`config.mk`:
```
export PLATFORM = ihp-sg13g2
export DESIGN_NAME = serial_parity_framer
export DESIGN_NICKNAME = d
export VERILOG_FILES = /design/src/rtl/serial_parity_pkg.sv /design/src/rtl/serial_parity_framer_acc.sv /design/src/rtl/serial_parity_framer.sv
export SDC_FILE = /design/constraint.sdc
export NUM_CORES = 1
export LEC_CHECK = 0
export BUFFER_PORTS_ARGS = -buffer_cell sg13g2_buf_2
export CELL_PAD_IN_SITES_DETAIL_PLACEMENT = 1
export CELL_PAD_IN_SITES_GLOBAL_PLACEMENT = 1
export CORE_UTILIZATION = 40
export CTS_CLUSTER_DIAMETER = 120
export DETAILED_ROUTE_END_ITERATION = 7
export PLACE_DENSITY_LB_ADDON = 0.1
export SLEW_MARGIN = 40
export SYNTH_ARGS = -nofsm -noshare
export SYNTH_HDL_FRONTEND = slang
export SYNTH_SLANG_ARGS = --single-unit
```
`constraint.sdc`:
```
create_clock -name clk -period 0.9 [get_ports clk]
set_input_delay 0.09 -clock clk [delete_from_list [all_inputs] [get_ports clk]]
set_output_delay 0.09 -clock clk [all_outputs]
set_load 0.005 [all_outputs]
```
`src/rtl/serial_parity_pkg.sv`:
```
// Shared types and constants for the serial parity framer.
package serial_parity_pkg;

  typedef enum logic [1:0] {
    IDLE   = 2'd0,
    SHIFT  = 2'd1,
    PARITY = 2'd2
  } state_t;

  localparam logic PARITY_EVEN = 1'b0;
  localparam logic PARITY_ODD  = 1'b1;

endpackage

```
`src/rtl/serial_parity_framer_acc.sv`:
```
// Bit-serial parity accumulator: XORs in each transmitted bit, reloads at frame start.
module parity_acc (
  input  logic clk,
  input  logic rst_n,
  input  logic clr,
  input  logic init,
  input  logic en,
  input  logic bit_in,
  output logic acc_out
);

  // Load the parity seed on clr, otherwise fold in the bit sent this beat.
  always_ff @(posedge clk or negedge rst_n) begin
    if (!rst_n) begin
      acc_out <= 1'b0;
    end else if (clr) begin
      acc_out <= init;
    end else if (en) begin
      acc_out <= acc_out ^ bit_in;
    end
  end

endmodule

```
`src/rtl/serial_parity_framer.sv`:
```
// Parallel-to-serial framer: LSB-first data beats followed by one parity beat.
module serial_parity_framer
  import serial_parity_pkg::*;
#(
  parameter int unsigned DATA_W     = 8,
  parameter int unsigned ODD_PARITY = 0
) (
  input  logic              clk,
  input  logic              rst_n,
  input  logic              in_valid,
  output logic              in_ready,
  input  logic [DATA_W-1:0] in_data,
  output logic              out_valid,
  input  logic              out_ready,
  output logic              out_bit,
  output logic              out_last,
  output logic              busy
);

  localparam int unsigned     CNT_W    = (DATA_W > 1) ? $clog2(DATA_W) : 1;
  localparam logic [CNT_W-1:0] LAST_CNT = CNT_W'(DATA_W - 1);
  localparam logic            SEED     = (ODD_PARITY != 0) ? PARITY_ODD : PARITY_EVEN;

  state_t             state;
  logic [DATA_W-1:0]  sreg;
  logic [CNT_W-1:0]   cnt;
  logic               acc;
  logic               load;
  logic               shift_en;

  // Only combinational input-to-output path: ready in IDLE, or as the parity beat leaves.
  assign in_ready = (state == IDLE) || ((state == PARITY) && out_ready);
  assign load     = in_valid && in_ready;
  assign shift_en = (state == SHIFT) && out_ready;

  parity_acc u_acc (
    .clk     (clk),
    .rst_n   (rst_n),
    .clr     (load),
    .init    (SEED),
    .en      (shift_en),
    .bit_in  (sreg[0]),
    .acc_out (acc)
  );

  // Framing FSM with shift register, beat counter and registered outputs.
  always_ff @(posedge clk or negedge rst_n) begin
    if (!rst_n) begin
      state     <= IDLE;
      sreg      <= '0;
      cnt       <= '0;
      out_valid <= 1'b0;
      out_bit   <= 1'b0;
      out_last  <= 1'b0;
      busy      <= 1'b0;
    end else begin
      case (state)
        IDLE, PARITY: begin
          if (load) begin
            state     <= SHIFT;
            sreg      <= in_data;
            cnt       <= '0;
            out_valid <= 1'b1;
            out_bit   <= in_data[0];
            out_last  <= 1'b0;
            busy      <= 1'b1;
          end else if ((state == PARITY) && out_ready) begin
            state     <= IDLE;
            out_valid <= 1'b0;
            out_bit   <= 1'b0;
            out_last  <= 1'b0;
            busy      <= 1'b0;
          end
        end
        SHIFT: begin
          if (out_ready) begin
            sreg <= sreg >> 1;
            if (cnt == LAST_CNT) begin
              // Parity beat carries the accumulator including the bit leaving now.
              state    <= PARITY;
              out_bit  <= acc ^ sreg[0];
              out_last <= 1'b1;
            end else begin
              cnt     <= cnt + CNT_W'(1);
              out_bit <= sreg[1];
            end
          end
        end
        default: begin
          state     <= IDLE;
          out_valid <= 1'b0;
          out_bit   <= 1'b0;
          out_last  <= 1'b0;
          busy      <= 1'b0;
        end
      endcase
    end
  end

endmodule
```
* After elaboration in Yosys (flattened, before gate mapping)
Index checks and enable logic that the tools add are counted.
** Operators by class
- Equal/unequal tests :: 8
- $add $sub $neg :: 1
- Mux-type cells :: 25
- Reductions and logical operators :: 13
- Bitwise operators :: 2
** Operator list (number)
- 8-bit 2-to-1 mux :: 2
- 8-bit case mux with 2 select lines :: 1
- 1-bit 2-to-1 mux :: 10
- 3-bit 2-to-1 mux :: 3
- 2-bit 2-to-1 mux :: 4
- 2-bit != test, second input constant :: 3
- 1-bit case mux with 2 select lines :: 3
- 3-bit case mux with 2 select lines :: 1
- 3-bit AND reduction :: 2
- 2-bit case mux with 2 select lines :: 1
- 2-bit AND reduction :: 2
- 4-bit AND reduction :: 1
- 2-bit nonzero test :: 2
- 3-bit by 1-bit adder with 3-bit output, second input constant :: 1
- 3-bit == test, second input constant :: 1
- 1-bit logical AND :: 3
- 3-bit != test, second input constant :: 1
- 2-bit by 1-bit == test with 1-bit output, second input constant :: 1
- 2-bit == test, second input constant :: 1
- 2-bit logical NOT :: 1
- 2-bit by 1-bit != test with 1-bit output, second input constant :: 1
- 2-bit OR reduction :: 1
- 1-bit logical OR :: 1
- 1-bit NOT :: 1
- 1-bit XOR :: 1
** Word-level totals
- Register bits after elaboration :: 17

* Logic depth before layout (Yosys ltp)
Gate-level depths: netlist (run 1).
- Word-level depth :: 6
- Mapped depth :: 7

* Hierarchy
A second synthesis (run 1) with hierarchy kept.
** Second synthesis, totals
- Cell total of the unflattened synthesis :: 84
- Area total of the unflattened synthesis :: 1556.7 sq um
** Modules (own cells, without submodules)
- serial_parity_framer :: sequential area each 734.8 sq um, area each 1466.0 sq um, times used 1, cells each 79
- parity_acc :: sequential area each 49.0 sq um, area each 90.7 sq um, times used 1, cells each 5

* Worst setup path before layout (run 1)
OpenSTA, ideal clock, no wires.
- Path kind :: reg-to-reg
- From :: register state[1]
- To :: register sreg[6]
- Path buffers :: 3
- Arrival :: 0.856 ns
- Clock period less this slack :: 0.978 ns
- Setup slack :: -0.078 ns
- Data required time :: 0.778 ns
- Cell stages (with the launch flop) :: 8
- Library setup time :: 0.122 ns
- Path through :: dfrbpq_1 > buf_16 > nand2b_2 > buf_8 > a21oi_2 > or2_1 > buf_8 > mux2_1
** Between the ends
- Word-level cells in the longest chain between the ends :: 6
** Ends and longest elaborated chain
- start: declaration :: line serial_parity_framer.sv:24 : state_t state;
- start signal: assignment :: line serial_parity_framer.sv:49 : state <= IDLE;
- start signal: assignment :: line serial_parity_framer.sv:60 : state <= SHIFT;
- start signal: assignment :: line serial_parity_framer.sv:68 : state <= IDLE;
- 2-bit == test :: line serial_parity_framer.sv:32, serial_parity_framer.sv:57
- 1-bit logical AND :: line serial_parity_framer.sv:32 : assign in_ready = (state == IDLE) || ((state == PARITY) && out_ready);
- 1-bit logical OR :: line serial_parity_framer.sv:32
- 1-bit logical AND :: line serial_parity_framer.sv:33 : assign load = in_valid && in_ready;
- 2-bit != test (no source line)
- 3-bit AND reduction (no source line)
- end signal: assignment :: line serial_parity_framer.sv:61 : sreg <= in_data;
- end signal: assignment :: line serial_parity_framer.sv:77 : sreg <= sreg >> 1;
- end: declaration :: line serial_parity_framer.sv:25 : logic [DATA_W-1:0] sreg;
Several ways; a longest one is shown, not always the timed one.
A chain may end at the register's enable or synchronous reset.

* Final worst setup path (run 1)
- From :: register state[0]
- To :: register sreg[3]
Same word-level chain as after synthesis.

==> flow_summary.yaml, run 1 <==
power_and_ir_drop:
  power.total_w: 0.003104
  leakage_nw: 116.9
  p_per_area_mw_per_mm2: 1593
  peakVddDrop_v: 0.006464
yosys:
  syn_avg_cell_area_sq_um: 19.35
  synth.area.top_cells: "dfrbpq_1 48%, mux2_1 8.9%, mux2_2 7.4%, o21ai_1 3.9%, nor2_1 3.6%"
  yosys.area.top_type: "dfrbpq_1"
  ys_seq_elements: 16
  synth_top_area_share_pct: 48.22
  synth_area_sq_mm: 0.001626
  ys_warn_count: 1
  synth_cell_types: 28
  syn_inst: 84
  synth.yosys.seq_area_share_pct: 48.22
  synthesis.nets: 96
sta:
  maxSlewHeadroom_pct: 90.41
  fanout_violations: 0
  finalSetupTns_ns: 0
  min_period_ns: 0.8842
  maxSlewViolCount: 0
  hold_viol_final: 0
  fmax_mhz: 1131
  fin_crit_sh_pct: 98.25
  setup_violations: 0
  rsz0062_at_grt: "true"
  tightest_slew_ns: 0.2405
  skew_ns: 0.003594
  finalWorstSetupSlack_ns: 0.01578
  whs_ns: 0.05809
placement:
  gp_congestion: 0.4578
  place_area_sq_mm: 0.001764
  hpwl_um: 2209
  dpl_worst_slack_ns: -0.02205
  portBuffers: 16
floorplan:
  die_w_um: 98.75
  fp.dieH_um: 98.75
  initial_core_util_pct: 42.42
  core_area_sq_mm: 0.003832
  rows: 16
  io_pins: 17
  taps: 0
  die_area_sq_mm: 0.009752
global_routing:
  antenna_found_initial: 0
  grt_pass1_vias: 731
  grt_pass1_wl_um: 4528
  grt.overflow.total: 0
  gr-usage-all-layers_pct: 4.710
  grt_max_degree: 9
run_status:
  status: "complete, no violations"
route:
  vias: 665
  drtIter0Drc: 38
  wl_metal4_um: 21
  ant_nets: 0
  drc: 0
  drt-total-wl_um: 3047
  wl_per_cell_um: 24.98
  wl_metal2_um: 1713
  vias_per_cell: 5.451
  wl_metal3_um: 1313
  drtPass1Iterations: 4
critical_path:
  reg2reg_slack_ns: 0.02
  endpoint_kind: "flop"
  path_max_fanout: 8
  r2r-start: "state[0]$_DFFE_PN0P_"
  reg2regPathDepth: 4
  path_class: "reg -> reg"
  r2r_end: "sreg[3]$_DFFE_PN0P_"
  critPathArrivalTime_ns: 0.96
  required_ns: 0.98
  cp-start-kind: "flop"
min_path:
  whs_path_depth: 3
  worstHoldStart: "in_data[7]"
  hold_path.class: "in -> reg"
  hold_end: "sreg[7]$_DFFE_PN0P_"
clock_network:
  cts-root-buf: "buf_2"
  cts_buffers: 5
  cts_max_path_buffers: 2
  numClockSinks: 16
  cts.htree.levels: 2
  clk_pin_slew_ns: 0.05
  clock_latency_ns: 0.19
  cts_tree: "done"
final_layout:
  syn2layout_area_growth_pct: 19.87
  stdcell_area_sq_mm: 0.001949
  layout_common_cells: "23 x buf_2, 17 x buf_1, 14 x dfrbpq_1, 8 x mux2_1, 7 x o21ai_1"
  drive_above_1_share_pct: 36.89
  diodes: 0
  layout.nets: 133
  mostFrequentLayoutCell: "buf_2"
flow_run:
  cap_violations: 0
layout make-up:
cell class | instances | area, sq um
clock buffer | 8 | 67.13
fill | 264 | 1883
sequential | 16 | 787.5
multi-input combinational | 57 | 725.8
inverter | 6 | 32.66
timing repair buffer | 35 | 335.7
worst max-delay path by stage:
stage | from | to | slack, ns | depth (start not counted)
after floorplan | state[1]$_DFFE_PN0P_ | sreg[6]$_DFFE_PN0P_ | -0.05 | 7
after global placement | state[0]$_DFFE_PN0P_ | sreg[5]$_DFFE_PN0P_ | 0.02 | 4
after detailed placement | state[0]$_DFFE_PN0P_ | sreg[3]$_DFFE_PN0P_ | -0.02 | 4
after CTS | state[0]$_DFFE_PN0P_ | cnt[0]$_DFFE_PN0P_ | 0.004 | 6
after global routing | state[1]$_DFFE_PN0P_ | cnt[2]$_DFFE_PN0P_ | -0.05 | 6
final | state[0]$_DFFE_PN0P_ | sreg[3]$_DFFE_PN0P_ | 0.02 | 4
cells in the mapped netlist (all sizes together):
cell / number
dfrbpq: 16
mux2: 14
nor2: 9
o21ai: 7
inv: 6
buf: 5
nand2b: 5
a21oi: 3
nand2: 3
a22oi: 2
and3: 2
or2: 2
or3: 2
xnor2: 2
nand3: 1
nand3b: 1
nor2b: 1
nor3: 1
nor4: 1
xor2: 1
worst max-delay path, cell delays in order (launching register included):
cell,delay [ns]
dfrbpq_2,0.21
nand2b_2,0.13
nor2_1,0.07
or2_2,0.17
mux2_1,0.20
what timing repair did:
item | 4_1_cts | 5_1_grt
hold buffers | 0 | 0
gates resized for setup | 3 | 10
setup endpoints to repair | 11 | 11
setup buffers | 1 | 4
endpoints found under the hold margin | 0 | 0
pin swaps | 1 | 1
through the flow:
stage                     utilization [%]  std cells
final                               50.85        122
after floorplan                         -         84
after detailed placement            46.02        109
after CTS                           48.20        118
after global placement              46.02        109
after global routing                50.85        122
cells by family (layout without fill, tap and decap cells):
group	after synthesis	after routing	share of synthesized area [%]
flops	16	16	48.22
compound gates	12	12	7.250
xor+xnor	3	3	2.679
buf+inv	11	49	9.041
simple gates	28	28	16.52
mux	14	14	16.30
power breakdown:
part           switching (W)  internal [W]  total [W]
registers           0.000144       0.00141    0.00156
logic               0.000463      0.000763    0.00123
clock network       0.000175      0.000147   0.000323
total               0.000783       0.00232    0.00310
metal layers:
metal   track usage [%]  share of wire [%]  vias up
Metal4                0               0.69        0
Metal5                0                  0        -
Metal1                -                  -      369
Metal3            7.624                 43        6
Metal2            11.70                 56      290
registers in the layout (all words and copies together) (netlist names):
| signal | flops |
|---|---|
| sreg | 8 |
| cnt | 3 |
| state | 2 |
| busy | 1 |
| out_bit | 1 |
| u_acc.acc_out | 1 |
Note: power is estimated with default switching activity, not from simulation.
==> inputs of run 2 (changes only) <==
- SYNTH_HIERARCHICAL: default -> 1
==> run 2 against run 1 <==
- global-route usage fell by 0.10 points
- total power fell by 3.9%
- setup slack improved by 0.013 ns
- first-iteration DRC count fell by 24%
- register-to-register slack barely moved
- via count rose by 6.2%
- clock skew rose by 0.0086 ns
- final cell count rose by 0.82%
- sequential share of layout area rose by 1.2 points
- critical endpoint is now sreg[2]$_DFFE_PN0P_
- largest cell class unchanged
==> flow_summary.yaml, run 2 <==
route:
  drtIter0Drc: 29
  wl_per_cell_um: 22.58
  drt-total-wl_um: 2777
  drc: 0
  ant_nets: 0
  vias_per_cell: 5.740
  vias: 706
  drtPass1Iterations: 4
global_routing:
  grt_pass1_wl_um: 4658
  antenna_found_initial: 0
  grt_most_used_layer: "Metal2"
  metal2_usage_pct: 11.17
  grt_max_degree: 9
  grt.overflow.total: 0
  grt_util_metal4_pct: 0
  use_metal3_pct: 7.692
  gr-usage-all-layers_pct: 4.608
  grt_pass1_vias: 782
sta:
  fanout_violations: 0
  setup_violations: 0
  fmax_mhz: 1148
  tightest_slew_ns: 0.1293
  maxSlewHeadroom_pct: 94.84
  finalWorstSetupSlack_ns: 0.02882
  fin_crit_sh_pct: 96.80
  min_period_ns: 0.8712
  rsz0062_at_grt: "true"
  skew_ns: 0.01217
  hold_viol_final: 0
  maxSlewViolCount: 0
  whs_ns: 0.08231
run_status:
  status: "complete, no violations"
floorplan:
  initial_core_util_pct: 41.57
  die_w_um: 97.39
  io_pins: 17
  fp.dieH_um: 97.39
  rows: 16
  core_area_sq_mm: 0.003745
  die_area_sq_mm: 0.009484
  taps: 0
critical_path:
  crit_family: "simple AND/OR/NAND/NOR gates"
  reg2reg_slack_ns: 0.03
  r2r_end: "sreg[2]$_DFFE_PN0P_"
  r2r-start: "state[1]$_DFFE_PN0P_"
  setup.worst_path.start: "state[1]$_DFFE_PN0P_"
  slowest_stage: "dfrbpq_2"
  critPathMaxStageDelay_ns: 0.20
  required_ns: 0.96
  path_depth: 5
  path_max_fanout: 8
  path_class: "reg -> reg"
  crit_chain: "nor2b_2, nor3_2, or2_1, buf_8, mux2_1"
  path_buf_inv: 1
  cp-start-kind: "flop"
  cp-endpoint: "sreg[2]$_DFFE_PN0P_"
  endpoint_kind: "flop"
  critPathArrivalTime_ns: 0.93
  reg2regPathDepth: 5
min_path:
  worstHoldStart: "in_data[7]"
  hold_path.class: "in -> reg"
clock_network:
  cts_buffers: 5
  cts_tree: "done"
  cts-root-buf: "buf_2"
  clk_pin_slew_ns: 0.05
  cts_max_path_buffers: 2
  clock_latency_ns: 0.19
  cts.htree.levels: 2
  numClockSinks: 16
final_layout:
  diodes: 0
  layout_common_cells: "25 x buf_2, 15 x mux2_1, 15 x buf_1, 14 x dfrbpq_1, 11 x o21ai_1"
  syn2layout_area_growth_pct: 21.68
  stdcell_area_sq_mm: 0.001894
  regMostFlops: "sreg"
  top_regs: "sreg x8, cnt x3, state x2"
  largest_register_ffs: 8
  mostFrequentLayoutCell: "buf_2"
  drive_above_1_share_pct: 28.46
  layout.nets: 134
  fin_cells: 123
yosys:
  synth.yosys.seq_area_share_pct: 50.35
  yosys.area.top_type: "dfrbpq_1"
  synthFlopType: "dfrbpq_1"
  synth_cell_types: 25
  syn_inst: 84
  yosysMostFrequentCell: "dfrbpq_1"
  synthTopCellsByCount: "16 x dfrbpq_1, 15 x mux2_1, 11 x o21ai_1, 7 x inv_1, 6 x nand2_1"
  synth_top_area_share_pct: 50.35
  synthesis.nets: 96
  synth.area.top_cells: "dfrbpq_1 50%, mux2_1 17%, o21ai_1 6.4%, nand2_1 2.8%, inv_1 2.4%"
  ys_warn_count: 4
  ys_seq_elements: 16
  synth_area_sq_mm: 0.001557
  syn_avg_cell_area_sq_um: 18.53
power_and_ir_drop:
  peakVddDrop_v: 0.01056
  power.total_w: 0.002983
  p_per_area_mw_per_mm2: 1575
  leakage_nw: 110.4
placement:
  portBuffers: 16
  hpwl_um: 2225
  dpl_worst_slack_ns: 0.01235
  place_inst: 113
  place_area_sq_mm: 0.001802
  gp_congestion: 0.4692
flow_run:
  cap_violations: 0
==> run 2: changes by cell type in the layout (fill, tap and decap cells not counted), sizes merged, moves of 3 or more <==
| cell | before | now |
|---|---|---|
| nand2 | 3 | 7 |
| nor2 | 9 | 4 |
| nor3 | 1 | 4 |
| o21ai | 7 | 11 |
==> run 2: worst min path at each step <==
stage          slack (ns)                    to  depth (start not counted)
6_report             0.08   sreg[7]$_DFFE_PN0P_                          3
5_1_grt              0.06   sreg[7]$_DFFE_PN0P_                          3
4_1_cts              0.07   sreg[7]$_DFFE_PN0P_                          3
3_5_place_dp         0.27   sreg[7]$_DFFE_PN0P_                          3
3_3_place_gp         0.27   sreg[7]$_DFFE_PN0P_                          3
2_1_floorplan        0.17  state[1]$_DFFE_PN0P_                          1
==> run 2: logic make-up (layout without fill, tap and decap cells) <==
logic type / count (synthesis) / in the layout / share of synthesized area [%]
mux: 15 / 15 / 17.48
xor+xnor: 2 / 2 / 1.865
buf+inv: 10 / 49 / 5.361
simple gates: 23 / 23 / 13.75
compound gates: 17 / 17 / 10.72
flops: 16 / 16 / 50.35
other cells: 1 / 1 / 0.4662
==> run 2: repair_timing <==
action                     4_1_cts  5_1_grt
setup endpoints to repair        0       12
setup buffers                    0        2
hold buffers                     0        0
gates resized for setup          0        4
==> run 2: through the flow <==
| step | utilization (%) | TNS, ns |
|---|---|---|
| 5_1_grt | 50.58 | -0.07685 |
| 6_report | 50.58 | 0 |
| 3_5_place_dp | 48.11 | 0 |
| 4_1_cts | 49.90 | 0 |
| 2_1_floorplan | - | -0.2281 |
| 3_3_place_gp | 48.11 | 0 |
==> run 2: report_power, final <==
group | total (W) | internal [W] | switching (W)
Clock | 0.000308 | 0.000147 | 0.000161
Combinational | 0.00113 | 0.000660 | 0.000470
Sequential | 0.00154 | 0.00142 | 0.000129
==> run 2: worst reg2reg max path, stage by stage (launching register included) <==
cell and delay [ns]:
dfrbpq_2 0.20, nor2b_2 0.09, nor3_2 0.09, or2_1 0.12
buf_8 0.10, mux2_1 0.16
==> run 2: area by class of cell <==
class	instances	area, sq um
Clock buffer	8	67.13
Fill cell	272	1851
Inverter	7	38.10
Multi-Input combinational cell	57	687.7
Sequential cell	16	787.5
Tie cell	1	7.258
Timing Repair Buffer	34	306.6
==> run 2: metal layers <==
layer / up-vias / routed length, um
Metal4: 0 / 93
Metal1: 378 / -
Metal2: 317 / 1356
Metal3: 11 / 1327
Metal5: - / 0
==> inputs of run 3 (changes only) <==
- ABC_AREA: default -> 1
- CORE_AREA: default -> 18 18 81 84
- CORE_UTILIZATION: 40 -> default
- DIE_AREA: default -> 0 0 99 102
- clock period: 0.9 -> 1.1 ns (I/O delays scaled with it)
==> run 3 against run 2 <==
- clock power shrank 27%
- critical path depth grew 3
- global-route usage is essentially flat
- sequential power shrank 19%
- final area shrank 5.0%
- count of clock-buffer cells in the layout shrank 3
- combinational power shrank 38%
- clock skew shrank 0.0060 ns
- die area grew 6.5%
- highest routed layer unchanged
- critical path type unchanged
==> flow_summary.yaml, run 3 <==
run_status:
  status: "complete, no violations"
sta:
  finalSetupTns_ns: 0
  setup_violations: 0
  fin_crit_sh_pct: 91.47
  skew_ns: 0.006185
  maxSlewHeadroom_pct: 90.93
  maxSlewViolCount: 0
  whs_ns: 0.09129
  min_period_ns: 1.006
  fmax_mhz: 993.8
  hold_viol_final: 0
  fanout_violations: 0
  tightest_slew_ns: 0.2273
yosys:
  syn_inst: 109
  synth.yosys.seq_area_share_pct: 49.43
  synthFlopType: "dfrbpq_1"
  syn_avg_cell_area_sq_um: 14.55
  synth_top_area_share_pct: 49.43
  yosys.area.top_type: "dfrbpq_1"
  ys_warn_count: 4
  synth.area.top_cells: "dfrbpq_1 49%, a21oi_1 8.6%, o21ai_1 6.9%, nor2_1 6.4%, nand2_1 5.5%"
  synthesis.nets: 121
  synth_area_sq_mm: 0.001586
  synthTopCellsByCount: "16 x dfrbpq_1, 15 x a21oi_1, 14 x nor2_1"
  ys_seq_elements: 16
  yosysMostFrequentCell: "dfrbpq_1"
  synth_cell_types: 21
power_and_ir_drop:
  peakVddDrop_v: 0.01198
  p_per_area_mw_per_mm2: 1203
  leakage_nw: 133.0
final_layout:
  mostFrequentLayoutCell: "buf_2"
  top_regs: "sreg x8, cnt x3, state x2"
  seqCellArea_sq_um: 783.8
  largest_register_ffs: 8
  layout_common_cells: "24 x buf_2, 16 x dfrbpq_1, 15 x a21oi_1, 14 x nor2_1"
  diodes: 0
  multi_input_area_sq_um: 667.7
  regMostFlops: "sreg"
  drive_above_1_share_pct: 28.89
  fillers: 301
  syn2layout_area_growth_pct: 13.50
  layout.nets: 149
global_routing:
  metal2_usage_pct: 12.36
  grt_pass1_vias: 816
  grt_pass1_wl_um: 4903
  grt.overflow.total: 0
  grt_max_degree: 9
  grt_util_metal4_pct: 0
  use_metal3_pct: 6.540
  gr-usage-all-layers_pct: 4.579
  grt_most_used_layer: "Metal2"
  antenna_found_initial: 0
placement:
  portBuffers: 16
  gp_congestion: 0.4561
  hpwl_um: 2358
clock_network:
  clock_latency_ns: 0.20
  cts_tree: "done"
  cts_buffers: 5
  cts-root-buf: "buf_2"
  numClockSinks: 16
  cts.htree.levels: 2
  clk_pin_slew_ns: 0.05
  cts_max_path_buffers: 2
floorplan:
  initial_core_util_pct: 39.55
  taps: 0
  die_w_um: 99
  fp.dieH_um: 102
  core_area_sq_mm: 0.004010
  rows: 17
  io_pins: 17
  die_area_sq_mm: 0.01010
route:
  wl_per_cell_um: 21.78
  vias: 750
  ant_nets: 0
  wl_metal3_um: 1226
  drt-total-wl_um: 2940
  wl_metal4_um: 14
  drtIter0Drc: 30
  drc: 0
  wl_metal2_um: 1699
  drtPass1Iterations: 4
  vias_per_cell: 5.556
critical_path:
  required_ns: 1.16
  cp-endpoint: "sreg[5]$_DFFE_PN0P_"
  critPathMaxStageDelay_ns: 0.22
  path_class: "reg -> reg"
  crit_chain: "inv_2, nor2_2, buf_2, buf_2, nor2_1, a21oi_1, nand2_1, o21ai_1"
  cp-start-kind: "flop"
  critPathArrivalTime_ns: 1.07
  reg2reg_slack_ns: 0.09
  slowest_stage: "dfrbpq_1"
  endpoint_kind: "flop"
  path_max_fanout: 7
  cpMostUsedCell: "buf_2"
  path_depth: 8
  reg2regPathDepth: 8
  path_buf_inv: 3
  r2r-start: "state[0]$_DFFE_PN0P_"
  setup.worst_path.start: "state[0]$_DFFE_PN0P_"
  crit_family: "buffers and inverters"
  r2r_end: "sreg[5]$_DFFE_PN0P_"
flow_run:
  cap_violations: 0
min_path:
  hold_path.class: "in -> async"
-- run 3: cell count changes after synthesis, sizes merged --
cell and change:
a22oi -1, nand3b +1, a21oi +13, nor2 +12, nor2b -1, mux2 -15
nand3 +3, nor3 -4, xor2 -1, inv +8, a221oi -2, o21ai +1
nand2 +12, or2 -1
-- run 3: layout make-up --
type | count | share of cell area [%]
repair buffers | 24 | 11.59
flip-flops and latches | 16 | 43.55
tie cells | 1 | 0.4032
inverters | 15 | 4.839
multi-input cells | 74 | 37.10
clock buffers | 5 | 2.520
-- run 3: worst min-delay path by stage --
stage / slack [ns] / startpoint / cells after the start / end
floorplan: 0.21 / rst_n / 0 / busy$_DFFE_PN0P_
global placement: 0.28 / in_data[7] / 3 / sreg[7]$_DFFE_PN0P_
detailed placement: 0.29 / rst_n / 1 / sreg[5]$_DFFE_PN0P_
CTS: 0.08 / in_data[7] / 3 / sreg[7]$_DFFE_PN0P_
global route: 0.07 / rst_n / 1 / sreg[5]$_DFFE_PN0P_
finish: 0.09 / rst_n / 1 / sreg[5]$_DFFE_PN0P_
-- run 3: cells by family after synthesis --
| family | count (synthesis) | synth area share, % |
|---|---|---|
| buffers and inverters | 18 | 8.009 |
| AO/OA/AOI/OAI | 28 | 16.36 |
| flip-flops | 16 | 49.43 |
| AND/OR/NAND/NOR | 45 | 24.83 |
| other | 1 | 0.4577 |
| XOR/XNOR | 1 | 0.9153 |
-- run 3: power breakdown --
| part | internal (W) | switching (W) | total, W |
|---|---|---|---|
| combinational | 0.000299 | 0.000405 | 0.000705 |
| clock | 0.0000899 | 0.000135 | 0.000225 |
| sequential | 0.00114 | 0.000100 | 0.00124 |
| total | 0.00152 | 0.000640 | 0.00216 |
-- run 3: what timing repair did --
| item | CTS | global route |
|---|---|---|
| hold buffers | 0 | 0 |
| gates resized for setup | 0 | 1 |
| endpoints found under the setup margin | 0 | 6 |
| setup buffers | 0 | 2 |
-- run 3: worst register-to-register path, delay by kind of cell (launching register included) --
| family | cells | stage delay [ns] |
|---|---|---|
| compound gates | 2 | 0.12 |
| buf+inv | 3 | 0.32 |
| simple gates | 3 | 0.23 |
| flops | 1 | 0.22 |
-- run 3: metrics by stage --
step           instance area [sq um]  power, W  std cells  setup slack [ns]  utilization [%]
2_1_floorplan                   1586  0.001748        109            0.2687                -
3_3_place_gp                    1738  0.001929        128            0.1099            43.35
3_5_place_dp                    1738  0.001953        128           0.06294            43.35
4_1_cts                         1784  0.002174        133           0.04593            44.48
5_1_grt                         1800  0.002329        135         -0.002219            44.89
6_report                        1800  0.002165        135           0.09380            44.89
-- run 3: metal layers --
layer / vias to the layer above / share of wire [%]
Metal5: - / 0
Metal4: 0 / 0.48
Metal3: 6 / 42
Metal2: 332 / 58
Metal1: 412 / -
